===== src/rtl/one_pulser.sv =====
// one_pulser: 2-flop synchronizer, optional debounce (ONE_PULSER_DEBOUNCE_EN), Moore FSM emitting one SP pulse per press.
// Latency 3 edges (3 + DEBOUNCE_CYCLES debounced); no backpressure, SP is a single-cycle strobe.
module one_pulser #(
    parameter int DEBOUNCE_CYCLES = 4,
    parameter int CNT_W           = 16
) (
    input  logic clkPB,
    input  logic clk,
    input  logic rst,
    output logic SP
);

    // PULSE owns bit 0 alone so SP comes straight off one flop.
    typedef enum logic [1:0] {
        IDLE     = 2'b00,
        PULSE    = 2'b01,
        WAIT_REL = 2'b10
    } state_t;

    logic   s1_q, s1_d;
    logic   s2_q, s2_d;
    logic   qual;
    state_t state_q, state_d;

    if (DEBOUNCE_CYCLES < 1 || CNT_W < 1 || (DEBOUNCE_CYCLES >> CNT_W) != 0) begin : g_cfg_err
        $error("one_pulser: CNT_W too narrow for DEBOUNCE_CYCLES");
    end

    always_comb begin
        s1_d = clkPB;
        s2_d = s1_q;
    end

    always_ff @(posedge clk or posedge rst) begin
        if (rst) begin
            s1_q <= 1'b0;
            s2_q <= 1'b0;
        end else begin
            s1_q <= s1_d;
            s2_q <= s2_d;
        end
    end

`ifdef ONE_PULSER_DEBOUNCE_EN
    logic             deb_q, deb_d;
    logic [CNT_W-1:0] cnt_q, cnt_d;

    // Counter runs only while s2 disagrees with the debounced level.
    always_comb begin
        deb_d = deb_q;
        cnt_d = '0;
        if (s2_q != deb_q) begin
            if (cnt_q == CNT_W'(DEBOUNCE_CYCLES - 1)) begin
                deb_d = s2_q;
            end else begin
                cnt_d = cnt_q + CNT_W'(1);
            end
        end
    end

    always_ff @(posedge clk or posedge rst) begin
        if (rst) begin
            deb_q <= 1'b0;
            cnt_q <= '0;
        end else begin
            deb_q <= deb_d;
            cnt_q <= cnt_d;
        end
    end

    assign qual = deb_q;
`else
    assign qual = s2_q;
`endif

    always_comb begin
        state_d = state_q;
        case (state_q)
            IDLE:     state_d = qual ? PULSE : IDLE;
            PULSE:    state_d = qual ? WAIT_REL : IDLE;
            WAIT_REL: state_d = qual ? WAIT_REL : IDLE;
            default:  state_d = IDLE;
        endcase
    end

    always_ff @(posedge clk or posedge rst) begin
        if (rst) begin
            state_q <= IDLE;
        end else begin
            state_q <= state_d;
        end
    end

    assign SP = state_q[0];

endmodule


===== config.mk =====
export PLATFORM = asap7
export DESIGN_NAME = one_pulser
export DESIGN_NICKNAME = d
export VERILOG_FILES = /design/src/rtl/one_pulser.sv
export SDC_FILE = /design/constraint.sdc
export NUM_CORES = 1
export LEC_CHECK = 0
export BUFFER_PORTS_ARGS = -buffer_cell BUFx2_ASAP7_75t_R
export CAP_MARGIN = 20
export CORE_AREA = 2.5 2.5 6.6 6.8
export CORNER = BC
export CTS_BUF_LIST = BUFx2_ASAP7_75t_R
export CTS_CLUSTER_SIZE = 10
export DETAILED_ROUTE_END_ITERATION = 7
export DIE_AREA = 0 0 9.1 9.3
export HOLD_SLACK_MARGIN = 12.0
export PLACE_DENSITY_LB_ADDON = 0.12
export SYNTH_ARGS = -nofsm -noshare
export SYNTH_HDL_FRONTEND = slang
export SYNTH_SLANG_ARGS = --single-unit

===== constraint.sdc =====
# times in ps, capacitances in fF
create_clock -name clk -period 190 [get_ports clk]
set_clock_uncertainty 10 [all_clocks]
set_input_delay 9.5 -clock clk [delete_from_list [all_inputs] [get_ports clk]]
set_output_delay 9.5 -clock clk [all_outputs]
set_load 1 [all_outputs]

==> impl_results.md, run 1 <==
- Startpoint Class: register
- Post-synthesis simple-gate area fraction: 0.1088
- Unique cell type count in the Yosys netlist: 6
- Core box area: ~16 um^2
- Yosys top cell area share: 0.7075
- Critical path cell sequence: INVx1 -> BUFx2
- Compound-Gate Fraction of Synth Area: 0
- DP Area: 3.368 um^2
- Least-Margin Pin Slew: a little under 30 ps
- Clock Latency Late Sink: ~25 ps
- Cell count of the worst reg-to-reg path: 2
- Syn-to-layout area delta: 94.58%
- Tot Pwr: between 0.08 and 0.09 mW
- Die Y: around 9.3 um
- Fin crit share: 0.6141
- Vias per std cell: roughly 2.6
- CTS tree: done
- Number of global-route vias before repair: around 160
- Worst-path clk slew: 7 ps
- Fin area: ~4.2 um^2
- Pin count of the biggest net entering global routing: 5
- Crit Path Max Fanout: 3
- Final setup viols: 0
- Seq/Total Area, Yosys: 0.7075
- Gpl congestion: about 0.45
- Status: completed
- Hold/Removal Path Class: in -> async
- First-pass GRT wire length: 69 um
- Largest delay share family, worst path: flip-flops
- H-tree Lvls: 1
- Main combinational cell family by area after synthesis: simple AND/OR/NAND/NOR gates
- Initial Utilization: 0.1307
- Root Buffer: BUFx2
- Synth Instances: 12
- WP buf/inv: 2
- Sink Count: 4
- Worst Path Required: around 170 ps
- Crit path time final: around 120 ps
- Nets: 34
- Sw Share: 0.2677
- Leading post-synthesis cells by cell area: DFFASRHQNx1 71%, INVx1 8.2%, XOR2x1 8.2%
- Router iterations before antenna repair: 1
- Worst IR drop on VDD: approximately 2200 uV
- Sw Pwr: 0.02270 mW
- Avg Inst Size Synth: between 0.15 and 0.2 um^2
- Die span in x: between 9 and 10 um
- DRC viols: 0
- Flop pwr share: 0.393
- Via count: between 150 and 200
- Yosys Warn Count: 1
- Dpl ws: 84.70 ps
- Final WL: between 40 and 50 um
- Slew Viols, Final: 0
- Die footprint: roughly 85 um^2
- Final setup margin: around 73 ps
- Syn Std Cell Area: 2.143 um^2
- ANT cells: 0
- Leak: about 1.5 nW
- Cell taking the most area after synthesis: DFFASRHQNx1
- Cell Rows: 15
- Largest stage delay, worst path: 48 ps
- Antenna Nets Post-Route: 0
- Setup TNS: 0 ps
- Slew margin rel.: 0.9078
- Post-DP HPWL: between 20 and 30 um
- I/O pins: 4
- Worst Path Arrival: roughly 100 ps
- Critical path class: reg -> out
- Xor and xnor area share after synthesis: 0.08163
- Combinational power share: 0.207
- Int Pwr: 0.06209 mW
- WP depth: 2
- GR Overflow Total: 0
- CTS max path bufs: 2
- Max-cap violations: 0
- Hold Fails Final Rpt: 0
- RSZ-0062 raised after global routing: false
- WL M4: around 7 um
- Clk network pwr share: 0.400
- Port bufs: 3
- Fmax: ~8600 MHz
- Routed WL per cell: slightly below 0.7 um
- WHS: about 21 ps
- Total track usage: 0.008234
- M2 WL: 12 um
- Detail Route M3 WL: roughly 15 um
- Pwr/cell area: between 20,000 and 25,000 mW/mm^2
- TritonCTS Buffers: 3
- Slowest cell on crit path: DFFASRHQNx1
- Synth Register Bits: 4
- Share of cells above drive strength 1: 0.5172
- Crit. End Element: primary output
- Setup Buffers After CTS: 0
- Initial DRC Count: 0
- Adder-Cell Fraction of Synth Area: 0
-- layer usage --
layer | up-vias | global-route usage | part of all wire
M7 | - | 0 | 0
M6 | 0 | 0 | 0
M5 | 0 | 0.01195 | 0.12
M4 | 7 | 0.01141 | 0.17
M3 | 8 | 0.01001 | 0.37
M2 | 79 | 0.009787 | 0.29
M1 | 60 | - | -
-- area by class of cell --
| type | count | area, um^2 |
|---|---|---|
| flip-flops and latches | 4 | 1.516 |
| multi-input cells | 3 | 0.4082 |
| well taps | 30 | 0.8748 |
| tie cells | 4 | 0.1750 |
| clock buffers | 3 | 0.2187 |
| repair buffers | 11 | 0.8019 |
| inverters | 4 | 0.1750 |
| fillers | 83 | 12.23 |
-- worst reg2reg max path: stages (launching register included) --
cell,delay (ps)
DFFASRHQNx1,48
XOR2x1,20
AND2x4,15
-- per-stage QoR --
step	utilization	cells
after floorplan	-	15
after global placement	0.2053	48
after detailed placement	0.2053	48
after CTS	0.2542	59
after global routing	0.2542	59
final	0.2542	59
-- registers in the layout (all words and copies together), names as in the netlist --
name	cells
qual	1
state_q	2
s1_q	1
-- cells in the mapped netlist --
library cell	n
AND2x4	1
DFFASRHQNx1	4
INVx1	4
AND3x1	1
TIEHIx1	1
XOR2x1	1
-- kinds of logic (layout without fill, tap and decap cells) --
family        Yosys count  count (layout)
flops                   4               4
buf+inv                 4              18
simple gates            2               2
other cells             1               4
xor+xnor                1               1
-- power groups by stage --
stage,clock network [mW],registers (mW),logic [mW]
after floorplan,0,0.0334,0.0110
after global placement,0,0.0338,0.0142
after CTS,0.0346,0.0334,0.0177
final,0.0339,0.0333,0.0176
after global routing,0.0364,0.0336,0.0184
after detailed placement,0,0.0337,0.0141
-- worst paths after layout --
kind,slack (ps),endpoint,startpoint
max in group asynchronous,137,state_q[0],rst
worst max register to register,83,state_q[1],state_q[0]
worst max-delay path,73,SP,state_q[0]
worst min-delay path,21,s1_q,rst
worst min register to register,22,qual,s1_q
min in group clk,22,s1_q,clkPB
-- layout by cell type, fill, tap and decap left out, drive strengths merged --
cell / synthesis / routed
XOR2: 1 / 1
INV: 4 / 4
AND3: 1 / 1
AND2: 1 / 1
TIEHI: 1 / 4
DFFASRHQN: 4 / 4
BUF: 0 / 14
-- repair_timing --
item                                    CTS  global route
endpoints found under the setup margin    0             0
hold endpoints to repair                  5             0
hold buffers                              8             0
resized for setup                         0             0
(Power assumes the default switching activity.)
==> run 2, diff against run 1 <==
==> constraint.sdc (replaced) <==
# times in ps, capacitances in fF
create_clock -name clk -period 110 [get_ports clk]
set_clock_uncertainty 10 [all_clocks]
set_input_delay 5.5 -clock clk [delete_from_list [all_inputs] [get_ports clk]]
set_output_delay 5.5 -clock clk [all_outputs]
set_load 1 [all_outputs]
==> run 2 against run 1 <==
Net effect:
- the run now ends with setup timing unresolved
- final cell count is 3.4% higher
- register-to-register slack got worse by 83 ps
- non-clock buffer count increased by 2
- critical path type unchanged
- critical endpoint unchanged
==> impl_results.md, run 2 (synthesized netlist as in run 1, its figures left out) <==
- Slew Viols, Final: 0 (unchanged)
- Gpl congestion: 0.4553 (was 0.4511)
- DRC viols: 0 (unchanged)
- Final WL: 39 um (was 41 um)
- Via count: 149 (was 154)
- Status: complete, but fails checks (was completed)
- Slew margin rel.: 0.9217 (was 0.9078)
- Die footprint: 84.63 um^2 (unchanged)
- Pin count of the biggest net entering global routing: 5 (unchanged)
- Worst Path Required: 95 ps (was 171 ps)
- Crit Path Max Fanout: 2 (was 3)
- Largest stage delay, worst path: 41 ps (was 48 ps)
- Vias per std cell: 2.443 (was 2.610)
- Root Buffer: BUFx2 (unchanged)
- Worst Path Arrival: 99 ps (was 97 ps)
- WL M4: 7 um (unchanged)
- Least-Margin Pin Slew: 25.07 ps (was 29.50 ps)
- I/O pins: 4 (unchanged)
- WHS: 17.24 ps (was 20.62 ps)
- RSZ-0062 raised after global routing: true (was false)
- Commonest non-fill, non-tap cell in the layout: BUFx2 (unchanged)
- Clock Latency Late Sink: 25 ps (about the same)
- Hold/Removal Path Class: in -> async (unchanged)
- Final setup viols: 1 (was 0)
- Critical path cell sequence: BUFx3 -> INVx2 -> BUFx3 (was INVx1 -> BUFx2)
- Hold Fails Final Rpt: 0 (unchanged)
- Die span in x: 9.100 um (unchanged)
- Router iterations before antenna repair: 1 (unchanged)
- Routed WL per cell: 0.6393 um (was 0.6949 um)
- Detail Route M3 WL: 15 um (unchanged)
- Worst-path clk slew: 7 ps (about the same)
- Crit. End Element: primary output (unchanged)
- Max-cap violations: 0 (unchanged)
- TritonCTS Buffers: 3 (unchanged)
- Port bufs: 3 (unchanged)
- Core box area: 16.40 um^2 (unchanged)
- Initial DRC Count: 0 (unchanged)
- Largest register FFs: 2 (unchanged)
- Number of global-route vias before repair: 168 (was 159)
- Cell Rows: 15 (unchanged)
- Sink Count: 4 (unchanged)
- Nets: 36 (was 34)
- Fin crit share: 1.042
- Post-DP HPWL: 30.30 um (was 29.80 um)
- Fmax: 8722 MHz
- Crit path time final: ~110 ps
- Startpoint Class: register (unchanged)
- Worst IR drop on VDD: 4208 uV (was 2161 uV)
- Total track usage: 0.007736 (was 0.008234)
- Final setup margin: -4.653 ps (was 73.31 ps)
- Internal reg-to-reg setup slack: 0.07 ps (was 83 ps)
- Violated checks: setup timing
- ANT cells: 0 (unchanged)
- CTS max path bufs: 2 (unchanged)
- Die Y: 9.300 um (unchanged)
- Most frequent cells in the layout: 13 x BUFx2, 4 x DFFASRHQNx1, 4 x TIEHIx1 (was 14 x BUFx2, 4 x INVx1, 4 x DFFASRHQNx1, 4 x TIEHIx1)
- Share of cells above drive strength 1: 0.5806 (was 0.5172)
- Dpl ws: 6.811 ps (was 84.70 ps)
- Initial Utilization: 0.1307 (unchanged)
- M2 WL: 12 um (unchanged)
- Pwr/cell area: 35,280 mW/mm^2 (was 20,330 mW/mm^2)
- First-pass GRT wire length: 70 um (was 69 um)
- H-tree Lvls: 1 (unchanged)
- Slowest cell on crit path: DFFASRHQNx1 (unchanged)
- CTS tree: done (unchanged)
- GR Overflow Total: 0 (unchanged)
- Leak: 1.726 nW (was 1.516 nW)
- Crit-path most repeated cell: BUFx3
- Setup TNS: -4.653 ps (was 0 ps)
- Syn-to-layout area delta: 104.1% (was 94.58%)
- Critical path class: reg -> out (unchanged)
- Antenna Nets Post-Route: 0 (unchanged)
- Most flops, register: state_q (unchanged)
run 2: final cells by class:
class	count	area, um^2
fillers	86	12.03
multi-input cells	3	0.4082
clock buffers	3	0.2187
tie cells	4	0.1750
inverters	4	0.1895
flip-flops and latches	4	1.516
well taps	30	0.8748
repair buffers	13	0.9914
run 2: routing by layer:
layer,up-vias,track usage,part of all wire
M1,64,-,-
M4,5,0.01141,0.18
M6,0,0,0
M5,0,0.009082,0.077
M7,-,0,0
M3,6,0.009296,0.38
M2,74,0.01065,0.31
run 2: worst paths after layout:
kind                         endpoint        from  depth (start not counted)
max in group asynchronous  state_q[0]         rst                          6
hold / removal                   qual         rst                          6
min in group clk                 s1_q       clkPB                          5
setup reg to reg           state_q[1]  state_q[0]                          3
hold reg to reg                  qual        s1_q                          1
setup / recovery                   SP  state_q[0]                          3
run 2: worst max-delay path, delay by kind of cell, from the launching register on:
kind / cells / cell delay, ps
flip-flops: 1 / 41
buffers and inverters: 3 / 33
run 2: metrics by stage:
step | instances | area, um^2 | util | total power [mW]
6_report | 61 | 4.374 | 0.2667 | 0.1543
3_3_place_gp | 49 | 3.455 | 0.2107 | 0.08590
2_1_floorplan | 15 | 2.274 | - | 0.07668
3_5_place_dp | 49 | 3.455 | 0.2107 | 0.08621
5_1_grt | 61 | 4.374 | 0.2667 | 0.1601
4_1_cts | 61 | 4.374 | 0.2667 | 0.1556
run 2: repair_timing:
action / 4_1_cts / 5_1_grt
setup buffers: 1 / 0
setup endpoints to repair: 1 / 2
endpoints found under the hold margin: 5 / 0
resized for setup: 2 / 0
pin swaps: 1 / 0
hold buffers: 8 / 0
run 2: power by group:
group / total, mW / switching [mW] / internal [mW]
clock network: 0.0573 / 0.0215 / 0.0359
logic: 0.0411 / 0.0141 / 0.0269
registers: 0.0559 / 0.00433 / 0.0516
total: 0.154 / 0.0399 / 0.114
==> run 3, diff against run 2 <==
--- a/config.mk
+++ b/config.mk
@@ -5,7 +5,7 @@
 export SDC_FILE = /design/constraint.sdc
 export NUM_CORES = 1
 export LEC_CHECK = 0
-export BUFFER_PORTS_ARGS = -buffer_cell BUFx2_ASAP7_75t_R
+export BUFFER_PORTS_ARGS = -buffer_cell BUFx4_ASAP7_75t_R
 export CAP_MARGIN = 20
 export CORE_AREA = 2.5 2.5 6.6 6.8
 export CORNER = BC
==> run 3 against run 2 <==
Net effect:
- the run still ends with setup timing unresolved
- sequential power about the same
- critical path depth unchanged
- worst hold slack gained 4.5 ps
- combinational power increased by 10%
- clock power decreased by 1%
- die area is the same
- core utilization is 0.71 points higher
- clock-buffer cell count is the same
- global-route usage about the same
- sequential share of layout area fell by 0.90 points
- largest cell class unchanged
- highest routed layer unchanged
==> impl_results.md, run 3 (synthesized netlist as in run 1, its figures left out) <==
- Startpoint Class: register (unchanged)
- Root Buffer: BUFx2 (unchanged)
- Crit path time final: 114.6 ps (was 114.7 ps)
- CTS max path bufs: 2 (unchanged)
- Vias per std cell: 2.656 (was 2.443)
- Final setup viols: 2 (was 1)
- Via count: 162 (was 149)
- Gpl congestion: 0.4508 (was 0.4553)
- Fillcell total: 85 (was 86)
- CTS tree: done (unchanged)
- Sink Count: 4 (unchanged)
- Worst Path Arrival: 99 ps (about the same)
- Multi-input gate area: 0.4082 um^2 (unchanged)
- Die Y: 9.300 um (unchanged)
- Critical path cell sequence: BUFx3 -> INVx2 -> BUFx6f (was BUFx3 -> INVx2 -> BUFx3)
- Hold Path Cell Cnt: 1
- Layer with the highest usage: M3 (was M4)
- Status: complete, but fails checks (unchanged)
- ANT cells: 0 (unchanged)
- Initial DRC Count: 0 (unchanged)
- Setup TNS: -4.864 ps (was -4.653 ps)
- Crit Path Max Fanout: 2 (unchanged)
- Total track usage: 0.007485 (was 0.007736)
- Slew margin rel.: 0.9223 (was 0.9217)
- Seq. cell area: 1.516 um^2 (unchanged)
- Fmax: 8724 MHz (was 8722 MHz)
- WP depth: 3 (unchanged)
- Nets: 36 (unchanged)
- Cell Rows: 15 (unchanged)
- Number of global-route vias before repair: 193 (was 168)
- Worst Path Required: 95 ps (about the same)
- Leak: 1.857 nW (was 1.726 nW)
- Syn-to-layout area delta: 109.5% (was 104.1%)
- Die footprint: 84.63 um^2 (unchanged)
- Crit. End Element: primary output (unchanged)
- Largest stage delay, worst path: 41 ps (about the same)
- Commonest non-fill, non-tap cell in the layout: BUFx2 (unchanged)
- TritonCTS Buffers: 3 (unchanged)
- Antenna Nets Post-Route: 0 (unchanged)
- Violated checks: setup timing (unchanged)
- Largest delay share family, worst path: flip-flops (unchanged)
- Worst IR drop on VDD: 5858 uV (was 4208 uV)
- I/O pins: 4 (unchanged)
- M2 Use GR: 0.008085 (was 0.01065)
- Router iterations before antenna repair: 1 (unchanged)
- Initial Utilization: 0.1307 (unchanged)
- Hold/Removal Path Class: reg -> reg (was in -> async)
- Final WL: 41 um (was 39 um)
- Slew Viols, Final: 0 (unchanged)
- Fin crit share: 1.042 (about the same)
- Most frequent cells in the layout: 11 x BUFx2, 4 x DFFASRHQNx1, 4 x TIEHIx1 (was 13 x BUFx2, 4 x DFFASRHQNx1, 4 x TIEHIx1)
- M3 Resource Use GR: 0.01144 (was 0.009296)
- Pin count of the biggest net entering global routing: 5 (unchanged)
- H-tree Lvls: 1 (unchanged)
- Clock Latency Late Sink: 25 ps (about the same)
- GR Util M4: 0.01141 (unchanged)
- Critical path class: reg -> out (unchanged)
- Share of cells above drive strength 1: 0.5806 (unchanged)
- WP buf/inv: 3 (unchanged)
- Slowest cell on crit path: DFFASRHQNx1 (unchanged)
- Pwr/cell area: 35,100 mW/mm^2 (was 35,280 mW/mm^2)
- Most flops, register: state_q (unchanged)
- Final core occ: 0.2738 (was 0.2667)
- Cell count of the worst reg-to-reg path: 3 (unchanged)
- DRC viols: 0 (unchanged)
- Die span in x: 9.100 um (unchanged)
- Port bufs: 3 (unchanged)
- RSZ-0062 raised after global routing: true (unchanged)
- Routed WL per cell: 0.6721 um (was 0.6393 um)
- Largest register FFs: 2 (unchanged)
- Final setup margin: -4.631 ps (was -4.653 ps)
- Least-Margin Pin Slew: 24.86 ps (was 25.07 ps)
- Hold Fails Final Rpt: 0 (unchanged)
- GR Overflow Total: 0 (unchanged)
- Core box area: 16.40 um^2 (unchanged)
- Max-cap violations: 0 (unchanged)
- Post-DP HPWL: 29.70 um (was 30.30 um)
- Worst-path clk slew: 7 ps (about the same)
- First-pass GRT wire length: 68 um (was 70 um)
## run 3: cell types whose count changed in the layout (fill, tap and decap cells not counted)
cell and change:
BUFx4 +2, BUFx2 -2, BUFx3 -1, BUFx6f +1
## run 3: through the flow
stage          instances  cell area (um^2)  setup slack, ps  hold WS (ps)  power, mW
2_1_floorplan         15             2.274            6.435        -14.47    0.07668
3_3_place_gp          49             3.543            7.701         1.963    0.08854
3_5_place_dp          49             3.543            7.405         1.960    0.08871
4_1_cts               61             4.491           -5.152         21.78     0.1588
5_1_grt               61             4.491           -8.068         23.05     0.1628
6_report              61             4.491           -4.631         21.70     0.1576
## run 3: power by group
group	leakage, nW	internal [mW]	total, mW	switching, mW
clock network	0.130	0.0358	0.0565	0.0207
registers	0.458	0.0516	0.0559	0.00430
logic	1.27	0.0303	0.0452	0.0149
total	1.86	0.118	0.158	0.0399
## run 3: layout make-up
| type | count | share of cell area |
|---|---|---|
| clock buffers | 3 | 0.04870 |
| inverters | 4 | 0.04221 |
| multi-input cells | 3 | 0.09091 |
| flip-flops and latches | 4 | 0.3377 |
| well taps | 30 | 0.1948 |
| tie cells | 4 | 0.03896 |
| repair buffers | 13 | 0.2468 |
## run 3: timing repair
| action | CTS | global route |
|---|---|---|
| hold buffers | 8 | 0 |
| setup buffers | 1 | 0 |
| endpoints found under the setup margin | 1 | 2 |
| hold endpoints to repair | 5 | 0 |
| pin swaps | 1 | 0 |
| gates resized for setup | 3 | 0 |
## run 3: path summary, 6_finish.rpt
path	end	slack [ps]	from
max in group asynchronous	state_q[0]	55	rst
min in group asynchronous	s1_q	22	rst
min	qual	22	s1_q
min reg2reg	qual	22	s1_q
max reg2reg	state_q[1]	-0.2	state_q[0]
max	SP	-5	state_q[0]
## run 3: layer usage
layer  vias to the layer above  routed length (um)
M1                          65                   -
M2                          88                  12
M3                           6                  18
M4                           3                   7
M5                           0                   3
M6                           0                   0
M7                           -                   0
